===== src/rtl/disp_scan.sv =====
// disp_scan: multiplexed 6-digit 7-segment display driver.
// Snapshots the six BCD time digits once per frame and scans them one at a
// time. Each scan slot lasts SCAN_DIV cycles. The first BLANK_CYC cycles of a
// slot keep every anode off to suppress ghosting.
// Optional build macro: DISP_ZERO_BLANK_EN. When it is defined, the hours-tens
// digit is blanked whenever its snapshot value is 0.
module disp_scan #(
    parameter int SCAN_DIV       = 50000,
    parameter int BLANK_CYC      = 4,
    parameter int SEG_ACTIVE_LOW = 1,
    parameter int AN_ACTIVE_LOW  = 1
) (
    input  logic       disp_clock,
    input  logic       reset,
    input  logic [3:0] seg_lsd,
    input  logic [2:0] seg_msd,
    input  logic [3:0] min_lsd,
    input  logic [2:0] min_msd,
    input  logic [3:0] hora_lsd,
    input  logic [2:0] hora_msd,
    output logic [6:0] disp_seg,
    output logic [5:0] disp_an,
    output logic       disp_frame
);

    localparam int            PW        = (SCAN_DIV > 2) ? $clog2(SCAN_DIV) : 1;
    localparam logic [PW-1:0] PS_LAST   = PW'(SCAN_DIV - 1);
    localparam logic [PW-1:0] BLANK_LIM = PW'(BLANK_CYC);
    localparam logic [6:0]    SEG_OFF   = (SEG_ACTIVE_LOW != 0) ? 7'h7F : 7'h00;
    localparam logic [5:0]    AN_OFF    = (AN_ACTIVE_LOW != 0) ? 6'h3F : 6'h00;

    // Active-high segment pattern. Any value above max_val shows a dash.
    function automatic logic [6:0] decode_digit(input logic [3:0] val, input logic [3:0] max_val);
        logic [6:0] pat;
        if (val > max_val) begin
            pat = 7'h40;
        end else begin
            case (val)
                4'd0:    pat = 7'h3F;
                4'd1:    pat = 7'h06;
                4'd2:    pat = 7'h5B;
                4'd3:    pat = 7'h4F;
                4'd4:    pat = 7'h66;
                4'd5:    pat = 7'h6D;
                4'd6:    pat = 7'h7D;
                4'd7:    pat = 7'h07;
                4'd8:    pat = 7'h7F;
                4'd9:    pat = 7'h6F;
                default: pat = 7'h40;
            endcase
        end
        return pat;
    endfunction

    logic [PW-1:0] ps_q, ps_d;
    logic [2:0]    idx_q, idx_d;
    logic          run_q, run_d;
    logic          frame_q, frame_d;
    logic [6:0]    seg_q, seg_d;
    logic [5:0]    an_q, an_d;
    logic [3:0]    sh_seg_lsd_q, sh_seg_lsd_d;
    logic [2:0]    sh_seg_msd_q, sh_seg_msd_d;
    logic [3:0]    sh_min_lsd_q, sh_min_lsd_d;
    logic [2:0]    sh_min_msd_q, sh_min_msd_d;
    logic [3:0]    sh_hora_lsd_q, sh_hora_lsd_d;
    logic [2:0]    sh_hora_msd_q, sh_hora_msd_d;
    logic          tick_s, snap_s;
    logic [3:0]    dig_s, max_s;
    logic [6:0]    act_s, pat_s;
    logic [5:0]    hot_s;

    // Prescaler, digit index and snapshot control (entering index 0 latches inputs).
    always_comb begin
        tick_s = (ps_q == PS_LAST);
        snap_s = tick_s && (idx_q >= 3'd5);
        run_d  = run_q | tick_s;
        if (tick_s) begin
            ps_d  = {PW{1'b0}};
            idx_d = (idx_q >= 3'd5) ? 3'd0 : (idx_q + 3'd1);
        end else begin
            ps_d  = ps_q + PW'(1);
            idx_d = idx_q;
        end
        if (snap_s) begin
            sh_seg_lsd_d  = seg_lsd;
            sh_seg_msd_d  = seg_msd;
            sh_min_lsd_d  = min_lsd;
            sh_min_msd_d  = min_msd;
            sh_hora_lsd_d = hora_lsd;
            sh_hora_msd_d = hora_msd;
        end else begin
            sh_seg_lsd_d  = sh_seg_lsd_q;
            sh_seg_msd_d  = sh_seg_msd_q;
            sh_min_lsd_d  = sh_min_lsd_q;
            sh_min_msd_d  = sh_min_msd_q;
            sh_hora_lsd_d = sh_hora_lsd_q;
            sh_hora_msd_d = sh_hora_msd_q;
        end
        frame_d = snap_s;
    end

    // Select and decode the digit for the slot being entered. The shadow
    // next-state is used, so a frame-start slot shows the value sampled on that edge.
    always_comb begin
        case (idx_d)
            3'd0:    begin dig_s = sh_seg_lsd_d;          max_s = 4'd9; end
            3'd1:    begin dig_s = {1'b0, sh_seg_msd_d};  max_s = 4'd5; end
            3'd2:    begin dig_s = sh_min_lsd_d;          max_s = 4'd9; end
            3'd3:    begin dig_s = {1'b0, sh_min_msd_d};  max_s = 4'd5; end
            3'd4:    begin dig_s = sh_hora_lsd_d;         max_s = 4'd9; end
            3'd5:    begin dig_s = {1'b0, sh_hora_msd_d}; max_s = 4'd5; end
            default: begin dig_s = 4'd15;                 max_s = 4'd9; end
        endcase
        act_s = decode_digit(dig_s, max_s);
        pat_s = (SEG_ACTIVE_LOW != 0) ? ~act_s : act_s;
`ifdef DISP_ZERO_BLANK_EN
        if ((idx_d == 3'd5) && (sh_hora_msd_d == 3'd0)) begin
            pat_s = SEG_OFF;
        end else begin
            pat_s = pat_s;
        end
`endif
    end

    // Next output pins: the pattern is loaded at slot start, and the anode waits out the blanking window.
    always_comb begin
        hot_s = 6'd1 << idx_d;
        if (tick_s) begin
            seg_d = pat_s;
        end else begin
            seg_d = seg_q;
        end
        if (!run_d || (ps_d < BLANK_LIM)) begin
            an_d = AN_OFF;
        end else begin
            an_d = (AN_ACTIVE_LOW != 0) ? ~hot_s : hot_s;
        end
    end

    // State and output registers, cleared asynchronously by reset.
    always_ff @(posedge disp_clock or negedge reset) begin
        if (!reset) begin
            ps_q          <= {PW{1'b0}};
            idx_q         <= 3'd5;
            run_q         <= 1'b0;
            frame_q       <= 1'b0;
            seg_q         <= SEG_OFF;
            an_q          <= AN_OFF;
            sh_seg_lsd_q  <= 4'd0;
            sh_seg_msd_q  <= 3'd0;
            sh_min_lsd_q  <= 4'd0;
            sh_min_msd_q  <= 3'd0;
            sh_hora_lsd_q <= 4'd0;
            sh_hora_msd_q <= 3'd0;
        end else begin
            ps_q          <= ps_d;
            idx_q         <= idx_d;
            run_q         <= run_d;
            frame_q       <= frame_d;
            seg_q         <= seg_d;
            an_q          <= an_d;
            sh_seg_lsd_q  <= sh_seg_lsd_d;
            sh_seg_msd_q  <= sh_seg_msd_d;
            sh_min_lsd_q  <= sh_min_lsd_d;
            sh_min_msd_q  <= sh_min_msd_d;
            sh_hora_lsd_q <= sh_hora_lsd_d;
            sh_hora_msd_q <= sh_hora_msd_d;
        end
    end

    assign disp_seg   = seg_q;
    assign disp_an    = an_q;
    assign disp_frame = frame_q;

endmodule


===== config.mk =====
export PLATFORM = asap7
export DESIGN_NAME = disp_scan
export DESIGN_NICKNAME = d
export VERILOG_FILES = /design/src/rtl/disp_scan.sv
export SDC_FILE = /design/constraint.sdc
export NUM_CORES = 1
export LEC_CHECK = 0
export ABC_CLOCK_PERIOD_IN_PS = 828
export BUFFER_PORTS_ARGS = -buffer_cell BUFx2_ASAP7_75t_R
export CAP_MARGIN = 20
export CORE_MARGIN = 1.5
export CORE_UTILIZATION = 39
export CORNER = WC
export DETAILED_ROUTE_END_ITERATION = 10
export GPL_TIMING_DRIVEN = 0
export PLACE_DENSITY = 0.68
export SYNTH_ARGS = -nofsm -noshare
export SYNTH_HDL_FRONTEND = slang
export SYNTH_SLANG_ARGS = --single-unit

===== constraint.sdc =====
# times in ps, capacitances in fF
create_clock -name disp_clock -period 828 [get_ports disp_clock]
set_input_delay 165.6 -clock disp_clock [delete_from_list [all_inputs] [get_ports disp_clock]]
set_output_delay 165.6 -clock disp_clock [all_outputs]
set_load 5 [all_outputs]

==> Yosys cells after proc, flatten, opt, wreduce, memory -nomap -nowiden <==
Memory sizes are Yosys's and may differ from the RTL's.
Index checks and enable logic that the tools add are counted.
{ "totals": {"wordCells": 46, "mem_bits_ro": 112, "mem_count": 1, "input_bits": 23, "ff_bits": 55, "output_inout_bits": 14} }
{ "classes": {"muxes": 13, "n_reduce_logical": 5, "eq_ne": 6, "addsub": 2, "shift": 1, "n_lt_le_gt_ge": 3, "bitwise": 3} }
{ "mem_list": {"columns": ["name", "words", "width", "read_ports", "rd_ports_with_merged_regs", "wr", "line_no", "rtl"], "rows": [
  ["(no name shown)", 16, 7, 1, 0, 0, "38", "case (val)"]
]} }
{ "ops": {"columns": ["operator", "count"], "rows": [
  ["$pmux 4 s6", 1],
  ["$add 16x1->16 const B", 1],
  ["$eq 16x16->1 const B", 1],
  ["$lt 16x3->1 const B", 1],
  ["$mux 16", 1],
  ["$mux 4", 4],
  ["$mux 3", 5],
  ["$mux 7", 1],
  ["$not 7->7", 1],
  ["$eq 3x2->1 const B", 2],
  ["$eq 3x3->1 const B", 2],
  ["$mux 6", 1],
  ["$not 6->6", 1],
  ["$shl 1x3->6 const A", 1],
  ["$gt 4x4->1", 1],
  ["$add 3x1->3 const B", 1],
  ["$eq 3x1->1 const B", 1],
  ["$ge 3x3->1 const B", 1],
  ["$logic_not 3->1", 1],
  ["$reduce_or 3->1", 1],
  ["$logic_and 1x1->1", 1],
  ["$logic_not 1->1", 1],
  ["$logic_or 1x1->1", 1],
  ["$or 1x1->1", 1]
]} }

==> Logic depth before layout (Yosys ltp) <==
Gate-level depths: netlist (run 1).
{ "depth": {"word_depth": 9, "depth_mapped": 12, "mapped_depth_nobuf": 8} }

==> Worst setup path after synthesis (run 1) <==
Ideal clock, no wire load.
{ "synth_timing": {"path_type": "flip-flop to flip-flop", "from": "register ps_q[0]", "to": "register an_q[3] (netlist: disp_an[3])", "period_less_slack_ps": 681.3, "n_path_buf": 2, "required_time_ps": 790.4, "stages_incl_launch_ff": 11, "setup_slack_ps": 146.7, "setup_time_ps": 37.6, "t_arrival_ps": 643.7, "path_cell_list": "DFFASRHQNx1 -> OR4x1 -> OR3x2 -> BUFx3 -> OA211x2 -> BUFx3 -> OR4x1 -> OR4x1 -> OR4x1 -> OA21x2 -> NAND3x2"} }
{ "synth_via": {"elab_chain_len": 5, "word_cells_on_any_way": 11, "cone_classes": "1 x add/sub; 1 x order compare; 1 x eq/ne; 1 x shift; 3 x mux; 2 x bitwise; 2 x reduce/logical"} }
{ "synth_lines": {"columns": ["element", "line_no", "rtl"], "rows": [
  ["from (decl)", "55", "logic [PW-1:0] ps_q, ps_d;"],
  ["from (signal assigned)", "143", "ps_q <= {PW{1'b0}};"],
  ["from (signal assigned)", "156", "ps_q <= ps_d;"],
  ["$add 16x1->16 or $eq 16x16->1 (tied branches)", "81, 74", null],
  ["$mux 16 *", "77", "if (tick_s) begin"],
  ["via ps_d[6]", "55", null],
  ["$lt 16x3->1 *", "133", "if (!run_d || (ps_d < BLANK_LIM)) begin"],
  ["$logic_or 1x1->1 *", "133", null],
  ["$mux 6 *", "133", null],
  ["via an_d[3]", "60", "logic [5:0] an_q, an_d;"],
  ["to (signal assigned)", "161", "an_q <= an_d;"],
  ["to (decl)", "60", null]
]} }
The timed path passes the listed nets; every way through them passes the cells marked *.
A chain may end at the register's enable or synchronous reset.

==> Worst setup path in the final report (run 1) <==
{ "layout_timing": {"from": "register ps_q[0]", "to": "register seg_q[6] (netlist: disp_seg[6])"} }
{ "layout_via": {"elab_chain_len": 8, "word_cells_on_any_way": 22, "cone_classes": "1 x order compare; 6 x eq/ne; 10 x mux; 1 x bitwise; 3 x reduce/logical; 1 x memory"} }
{ "layout_lines": {"columns": ["element", "line_no", "rtl"], "rows": [
  ["$eq 16x16->1 *", "74", "tick_s = (ps_q == PS_LAST);"],
  ["branches (longest 7 deep; another with $mem_v2 16x7)", null, null],
  ["to (signal assigned)", "160", "seg_q <= seg_d;"],
  ["to (decl)", "59", "logic [6:0] seg_q, seg_d;"]
]} }
Mark *: on every way between the ends.

==> results of run 1 <==
## flip-flops by register name (all words and copies together) (netlist names), 4 cells and up
name	flops
disp_an	6
disp_seg	7
ps_q	16
sh_seg_lsd_q	4
sh_hora_lsd_q	4
sh_min_lsd_q	4
## through the flow
stage / power, W / util / instances
after floorplan: 0.0000408 / - / 408
after global placement: 0.0000436 / 0.459 / 526
after detailed placement: 0.0000444 / 0.465 / 528
after CTS: 0.0000767 / 0.472 / 536
after global routing: 0.0000790 / 0.472 / 536
final: 0.0000759 / 0.472 / 536
## logic make-up (layout without fill, tap and decap cells)
family | after synthesis | after routing | share of synthesized area
simple gates | 141 | 141 | 0.272
compound gates | 92 | 92 | 0.215
flops | 55 | 55 | 0.414
buf+inv | 55 | 101 | 0.0658
xor+xnor | 10 | 10 | 0.0319
other cells | 1 | 55 | 0.000870
## worst register-to-register path, stage delays in order, from the launching register on
cell and delay [ps]:
DFFASRHQNx1 128, OR4x1 88, OR3x2 76, BUFx3 50, OR3x1 49, OA211x2 57
AOI221x1 79, AO31x2 55, AO32x1 54, AO32x1 47, BUFx3 26
## report_power, final
| part | total (W) | internal [W] | switching [W] | leakage, nW |
|---|---|---|---|---|
| clock | 0.0000327 | 0.0000129 | 0.0000198 | 14.7 |
| sequential | 0.0000377 | 0.0000375 | 0 | 116 |
| combinational | 0.00000544 | 0.00000176 | 0.00000311 | 578 |
## per-layer routing
layer  part of all wire  vias to the layer above
M4                 0.11                       24
M6                    0                        0
M3                 0.46                      214
M7                    0                        -
M2                 0.41                     1979
M5                0.023                        2
M1                    -                     1398
## cell usage in the layout, fill, tap and decap left out, types with 12 or more instances in the layout
cell type and n:
AND2x2 14, AND3x1 12, AO21x1 14, BUFx2 55
DFFASRHQNx1 55, INVx1 29, NAND2x1 42, OA21x2 29
OAI21x1 14, OR3x1 14, OR4x1 18, TIEHIx1 55
## area by class of cell
type | count | area share
timing repair buffer | 38 | 0.0554
sequential | 55 | 0.352
clock buffer | 6 | 0.0116
clock inverter | 2 | 0.00320
tap | 82 | 0.0404
tie | 55 | 0.0406
buffer | 26 | 0.0345
inverter | 29 | 0.0214
multi-input combinational | 243 | 0.441
## path summary, 6_finish.rpt
| check | to | from | slack [ps] | depth (start not counted) |
|---|---|---|---|---|
| max reg2reg | disp_seg[6] | ps_q[0] | 92 | 10 |
| max in group asynchronous | idx_q[2] | reset | 668 | 2 |
| min in group disp_clock | run_q | run_q | 82 | 1 |
| max | disp_seg[6] | ps_q[0] | 92 | 10 |
| min reg2reg | run_q | run_q | 82 | 1 |
| min | disp_seg[6] | reset | 62 | 1 |
==> flow_summary.json, run 1 <==
{
  "wl_m3_um": 473,
  "synthDistinctLibCells": 38,
  "n_antenna_cell": 0,
  "fin_skew_ps": 6.68,
  "avgSynthCellArea_um2": 0.142,
  "maxCapViolCount": 0,
  "syn_inst": 354,
  "synth_commonest_cells": "DFFASRHQNx1, NAND2x1, INVx1, OA21x2, BUFx2",
  "port_buffers": 36,
  "cp_data_arrival_time_ps": 798,
  "path_cells": "OR4x1 > OR3x2 > BUFx3 > OR3x1 > OA211x2 > AOI221x1 > AO31x2 > AO32x1 > AO32x1 > BUFx3",
  "final.setup.tns_ps": 0,
  "wl_m2_um": 420,
  "postCtsSetupRepairBufs": 0,
  "peakVddDrop_mv": 0.550,
  "placed_area_um2": 58.3,
  "postRouteAntennaNets": 0,
  "crit_slowest_cell": "DFFASRHQNx1",
  "cts_hold_buf": 0,
  "synth_top_area_frac": 0.414,
  "drive_gt1_frac": 0.337,
  "vias": 3617,
  "num-fill-cells": 671,
  "rsz0062_at_grt": "no",
  "crit_buf_inv": 2,
  "drt-wirelength-per-cell_um": 1.92,
  "status": "finished clean",
  "grt_util_m2": 0.152,
  "netlist_area_um2": 50.3,
  "row_count": 41,
  "critPathKind": "reg -> reg",
  "clk_latency_ps": 89,
  "relSlewSlack": 0.491,
  "pin_count": 37,
  "max_stage_delay_ps": 128,
  "finalHoldViolCount": 0,
  "hold_ws_ps": 62.2,
  "cp_max_fo": 10,
  "die_area_um2": 206,
  "setup_slack_ps": 91.8,
  "fin_crit_sh": 0.889,
  "grt_overflow_total": 0,
  "start_util": 0.401,
  "core_um2": 126,
  "routed_wl_mm": 1.03,
  "dp_hpwl_um": 803,
  "synth_seq_area_share": 0.414,
  "ys_ff_latch": 55,
  "grt_pass1_vias": 3327,
  "report.final.slew_viol_count": 0,
  "yosysMostFrequentCell": "DFFASRHQNx1",
  "cts_tree": "done",
  "via_per_inst": 6.75,
  "drt_iter0_markers": 88,
  "period_minus_slack_ps": 736,
  "finish.instance_area_um2": 59.2,
  "place_ws_ps": 106,
  "gp_congestion": 0.561,
  "end_kind": "flop",
  "use_m3": 0.115,
  "grt_util_m4": 0.0222,
  "ff_latch_area_um2": 20.8,
  "critPathTopFamily": "compound AO/OA/AOI/OAI gates",
  "cts_sinks": 55,
  "max_slew.worst_pin.slew_ps": 163,
  "top_usage_layer": "M2",
  "area_growth_syn_to_layout_pct": 17.7,
  "drcViolationCount": 0,
  "num-nets-final": 476,
  "grt_pass1_wl_mm": 1.68,
  "wl_m4_um": 110,
  "clk_path_buf_depth": 2,
  "yosysWarnings": 1,
  "worstHoldPathType": "in -> async",
  "powerDensity_nw_per_um2": 1280,
  "p_leak_nw": 708,
  "max_freq_mhz": 1360,
  "numCtsBuffers": 5,
  "die_y_um": 14.4,
  "ys.flop_type": "DFFASRHQNx1",
  "clock-root-buffer": "BUFx4",
  "synth_area_leaders": "DFFASRHQNx1, NAND2x1, OA21x2",
  "drt-pass1-iter-count": 3,
  "fp.dieW_um": 14.4,
  "yosys.area.top_type": "DFFASRHQNx1",
  "multiInputGateArea_um2": 26.1,
  "grt_max_degree": 28,
  "required_ps": 890,
  "cts_resized": 0,
  "cts.htree.levels": 2,
  "setup_viol": 0,
  "crit_path_start_kind": "flop",
  "async_reset_ff_frac": 1.00,
  "path_clk_slew_ps": 44,
  "gr-usage-all-layers": 0.0623
}
Power figures use the tool's default switching activity.
==> inputs of run 2 (changes only) <==
Settings changed: CELL_PAD_IN_SITES_DETAIL_PLACEMENT set to 1, CELL_PAD_IN_SITES_GLOBAL_PLACEMENT set to 1, PLACE_DENSITY 0.68 to 0.79.
==> run 2 against run 1 <==
Die area did not move. Sequential power barely moved. Critical path type unchanged. Clock-buffer cell count rose by 1. First-iteration DRC count rose by 17%. Cell area barely moved. Critical path depth did not move. Via count rose by 1.7%. Largest cell class unchanged.
==> flow_summary.json, run 2 (synthesis results as in run 1) <==
{
  "clk_latency_ps": 87,
  "cts_hold_buf": 0,
  "path_clk_slew_ps": 51,
  "n_antenna_cell": 0,
  "gp_congestion": 0.552,
  "cts.htree.levels": 2,
  "cts_tree": "done",
  "start_util": 0.401,
  "grt_max_degree": 28,
  "powerDensity_nw_per_um2": 1310,
  "end_kind": "flop",
  "max_slew.worst_pin.slew_ps": 168,
  "rsz0062_at_grt": "no",
  "crit_slowest_cell": "DFFASRHQNx1",
  "fin_skew_ps": 6.82,
  "drt-pass1-iter-count": 3,
  "wl_m4_um": 96,
  "layout_common_cells": "BUFx2, DFFASRHQNx1, TIEHIx1, NAND2x1",
  "gr-usage-all-layers": 0.0667,
  "p_leak_nw": 709,
  "crit_path_start_kind": "flop",
  "vias": 3679,
  "report.final.slew_viol_count": 0,
  "clk_path_buf_depth": 2,
  "drive_gt1_frac": 0.336,
  "cts_sinks": 55,
  "worstRegToRegCells": 10,
  "ff_latch_area_um2": 20.8,
  "setup_viol": 0,
  "fp.dieW_um": 14.4,
  "die_y_um": 14.4,
  "status": "finished clean",
  "row_count": 41,
  "finalCoreUtilization": 0.472,
  "port_buffers": 36,
  "die_area_um2": 206,
  "cp_data_arrival_time_ps": 802,
  "path_cells": "OR4x1 > OR3x2 > BUFx3 > OR3x1 > OA211x2 > AOI221x1 > AO31x2 > AO32x1 > AO32x1 > BUFx3",
  "drt-wirelength-per-cell_um": 2.06,
  "worstHoldPathType": "in -> async",
  "area_growth_syn_to_layout_pct": 17.7,
  "fin_crit_sh": 0.890,
  "critPathKind": "reg -> reg",
  "num-fill-cells": 843,
  "crit_cells": 10,
  "finalHoldViolCount": 0,
  "dp_hpwl_um": 859,
  "postRouteAntennaNets": 0,
  "clock-root-buffer": "BUFx4",
  "largest_reg_flops": 16,
  "via_per_inst": 6.88,
  "required_ps": 893,
  "crit_buf_inv": 2,
  "grt_pass1_wl_mm": 1.81,
  "wl_m3_um": 542,
  "wl_m2_um": 440,
  "multiInputGateArea_um2": 26.1,
  "drcViolationCount": 0,
  "maxCapViolCount": 0,
  "cp_max_fo": 10,
  "drt_iter0_markers": 103,
  "numCtsBuffers": 5,
  "num-nets-final": 476,
  "critPathTopFamily": "compound AO/OA/AOI/OAI gates",
  "cts_resized": 0,
  "period_minus_slack_ps": 737,
  "routed_wl_mm": 1.10,
  "final.setup.tns_ps": 0,
  "maxUsedRoutingLayer": "M5",
  "pin_count": 37,
  "max_stage_delay_ps": 129,
  "postCtsSetupRepairBufs": 0,
  "relSlewSlack": 0.474,
  "peakVddDrop_mv": 0.443,
  "grt_overflow_total": 0,
  "core_um2": 126,
  "grt_pass1_vias": 3523,
  "max_freq_mhz": 1360,
  "top_register": "ps_q"
}
run 2: cell count changes in the layout (fill, tap and decap cells not counted):
cell    change
INVx3       -1
INVx6       -1
BUFx10      +1
run 2: path summary, 6_finish.rpt:
path	slack, ps	from	end
setup / recovery	91	ps_q[0]	disp_seg[6]
hold / removal	58	reset	disp_seg[0]
setup reg to reg	91	ps_q[0]	disp_seg[6]
hold reg to reg	82	run_q	run_q
max in group asynchronous	669	reset	disp_an[5]
min in group disp_clock	82	run_q	run_q
run 2: layer usage:
metal / vias to the layer above / global-route usage
M1: 1397 / -
M2: 2065 / 0.160
M3: 194 / 0.132
M4: 23 / 0.0167
M5: 0 / 0.0161
M6: 0 / 0
M7: - / 0
run 2: power by group:
group | switching (W) | total, W | internal, W
clock network | 0.0000185 | 0.0000343 | 0.0000157
logic | 0.00000311 | 0.00000545 | 0.00000176
registers | 0 | 0.0000377 | 0.0000376
total | 0.0000216 | 0.0000774 | 0.0000550
run 2: area by class of cell:
cell class / instances / area share
tie: 55 / 0.0406
tap: 82 / 0.0404
inverter: 29 / 0.0214
clock buffer: 7 / 0.0150
timing repair buffer: 38 / 0.0554
multi-input combinational: 243 / 0.441
sequential: 55 / 0.352
buffer: 26 / 0.0345
run 2: worst reg2reg max path, stage delays in order (launching register included):
cell and delay (ps):
DFFASRHQNx1 129, OR4x1 88, OR3x2 76, BUFx3 52, OR3x1 49, OA211x2 57
AOI221x1 82, AO31x2 56, AO32x1 54, AO32x1 46, BUFx3 26
run 2: per-stage QoR:
| stage | hold WS (ps) | std cells | setup WS, ps | instance area, µm² | total power [W] |
|---|---|---|---|---|---|
| 2_1_floorplan | 80.1 | 408 | 147 | 52.7 | 0.0000408 |
| 3_3_place_gp | 82.6 | 526 | 102 | 57.7 | 0.0000436 |
| 3_5_place_dp | 82.7 | 528 | 98.2 | 58.3 | 0.0000444 |
| 4_1_cts | 60.9 | 535 | 90.9 | 59.2 | 0.0000776 |
| 5_1_grt | 55.8 | 535 | 67.3 | 59.2 | 0.0000799 |
| 6_report | 57.5 | 535 | 91.4 | 59.2 | 0.0000774 |
==> inputs of run 3 (changes only) <==
Settings changed: ABC_AREA set to 1.
==> run 3 against run 2 <==
Sequential power is 9.5% higher. Flip-flop and latch count unchanged. Total power is 4.7% higher. Wire length is 9.6% lower.
==> flow_summary.json, run 3 <==
{
  "postRouteAntennaNets": 0,
  "place_ws_ps": 79.8,
  "core_um2": 137,
  "setup_slack_ps": 77.3,
  "grt_max_degree": 23,
  "avgSynthCellArea_um2": 0.136,
  "max_slew.worst_pin.slew_ps": 193,
  "total_power_w": 0.0000811,
  "drive_gt1_frac": 0.217,
  "row_count": 43,
  "powerDensity_nw_per_um2": 1280,
  "synth_area_leaders": "DFFASRHQNx1, NAND2x1, NAND3x1",
  "vias": 3447,
  "postCtsSetupRepairBufs": 0,
  "fin_crit_sh": 0.907,
  "report.final.slew_viol_count": 0,
  "die_area_um2": 219,
  "n_antenna_cell": 0,
  "die_y_um": 14.8,
  "grt_pass1_wl_mm": 1.63,
  "clk_latency_ps": 85,
  "relSlewSlack": 0.398,
  "num-nets-final": 520,
  "place_inst": 576,
  "worstHoldPathType": "in -> async",
  "hold_ws_ps": 79.2,
  "start_util": 0.397,
  "yosysMostFrequentCell": "INVx1",
  "rr_startpoint": "ps_q[10]",
  "netlist_area_um2": 54.2,
  "finalHoldViolCount": 0,
  "port_buffers": 36,
  "grt_pass1_vias": 3407,
  "pin_count": 37,
  "synth_top_area_frac": 0.384,
  "clk_path_buf_depth": 2,
  "drt-wirelength-per-cell_um": 1.70,
  "setup_viol": 0,
  "layout_commonest_cell": "INVx1",
  "drcViolationCount": 0,
  "crit_path_start_kind": "flop",
  "cts_hold_buf": 0,
  "cts_sinks": 55,
  "cts_resized": 0,
  "ys_ff_latch": 55,
  "path_clk_slew_ps": 43,
  "cp_max_fo": 10,
  "dp_hpwl_um": 833,
  "yosys.area.top_type": "DFFASRHQNx1",
  "gr-usage-all-layers": 0.0586,
  "synthDistinctLibCells": 28,
  "clock-root-buffer": "BUFx4",
  "fp.dieW_um": 14.8,
  "routed_wl_um": 994,
  "final.setup.tns_ps": 0,
  "layout_common_cells": "INVx1, NAND2x1, DFFASRHQNx1, TIEHIx1, NOR2x1",
  "maxCapViolCount": 0,
  "synth_commonest_cells": "INVx1, DFFASRHQNx1, NAND2x1",
  "yosysWarnings": 1,
  "grt_overflow_total": 0,
  "num-fill-cells": 931,
  "syn_inst": 398,
  "numCtsBuffers": 5,
  "synth_seq_area_share": 0.384,
  "fin_skew_ps": 6.18,
  "end_kind": "flop",
  "critPathKind": "reg -> reg",
  "max_freq_mhz": 1330,
  "rr_endpoint": "disp_seg[2]",
  "rsz0062_at_grt": "no",
  "ys.flop_type": "DFFASRHQNx1",
  "cp_data_arrival_time_ps": 809,
  "drt-pass1-iter-count": 3,
  "largest_reg_flops": 16,
  "worstRegToRegCells": 15,
  "area_growth_syn_to_layout_pct": 16.5,
  "status": "finished clean",
  "period_minus_slack_ps": 751,
  "finalNonFillerCells": 584,
  "required_ps": 886,
  "cts.htree.levels": 2,
  "p_leak_nw": 715,
  "drt_iter0_markers": 61,
  "gp_congestion": 0.521,
  "peakVddDrop_mv": 0.628,
  "reg2reg_slack_ps": 77,
  "async_reset_ff_frac": 1.00,
  "cts_tree": "done",
  "via_per_inst": 5.90,
  "top_register": "ps_q"
}
-- run 3: through the flow --
step	cell area [µm²]	utilization
CTS	63.2	0.462
global route	63.2	0.462
floorplan	56.6	-
finish	63.2	0.462
detailed placement	62.3	0.456
global placement	61.7	0.452
-- run 3: cell type report --
class                           instances  area, µm²  share of cell area
Tie cell                               55       2.41              0.0381
Multi-Input combinational cell        257       28.8               0.456
Inverter                               72       3.28              0.0519
Buffer                                 13       1.25              0.0198
Timing Repair Buffer                   38       3.16              0.0501
Clock buffer                            8      0.933              0.0148
Tap cell                               86       2.51              0.0397
Sequential cell                        55       20.8               0.330
-- run 3: worst max-delay path: stages, from the launching register on --
cell,delay [ps]
DFFASRHQNx1,129
NAND2x1,35
NOR2x1,36
NAND3x1,80
INVx3,64
NAND2x2,45
BUFx4f,55
OAI21x1,28
NOR3x1,37
NOR2x1,32
NAND2x1,30
NOR2x2,34
NAND2x2,31
AND2x4,35
NOR2x2,26
AOI21x1,22
-- run 3: worst max path at each step --
stage	from	end	slack [ps]	cells past startpoint
6_report	ps_q[10]	disp_seg[2]	77	15
5_1_grt	ps_q[10]	disp_seg[2]	43	15
4_1_cts	ps_q[10]	disp_seg[2]	74	15
3_5_place_dp	ps_q[10]	disp_seg[6]	80	17
3_3_place_gp	ps_q[10]	disp_seg[2]	86	15
2_1_floorplan	ps_q[10]	disp_seg[6]	160	17
-- run 3: logic make-up after synthesis --
group / Yosys count / share of synthesized area
DFF: 55 / 0.384
other: 1 / 0.000806
and+or+nand+nor: 182 / 0.371
xor gates and xnor gates: 11 / 0.0328
AOI/OAI and AO/OA: 64 / 0.128
buffers and inverters: 85 / 0.0836
-- run 3: power breakdown --
| group | internal, W | switching [W] | leakage, nW |
|---|---|---|---|
| Sequential | 0.0000411 | 0 | 129 |
| Combinational | 0.00000169 | 0.00000339 | 571 |
| Clock | 0.0000158 | 0.0000183 | 15.8 |
-- run 3: layer usage --
metal,wire [µm],global-route usage,vias to the layer above
M7,0,0,-
M6,0,0,0
M5,22,0.0147,0
M4,65,0.0173,23
M3,499,0.121,108
M2,407,0.131,1948
M1,-,-,1368
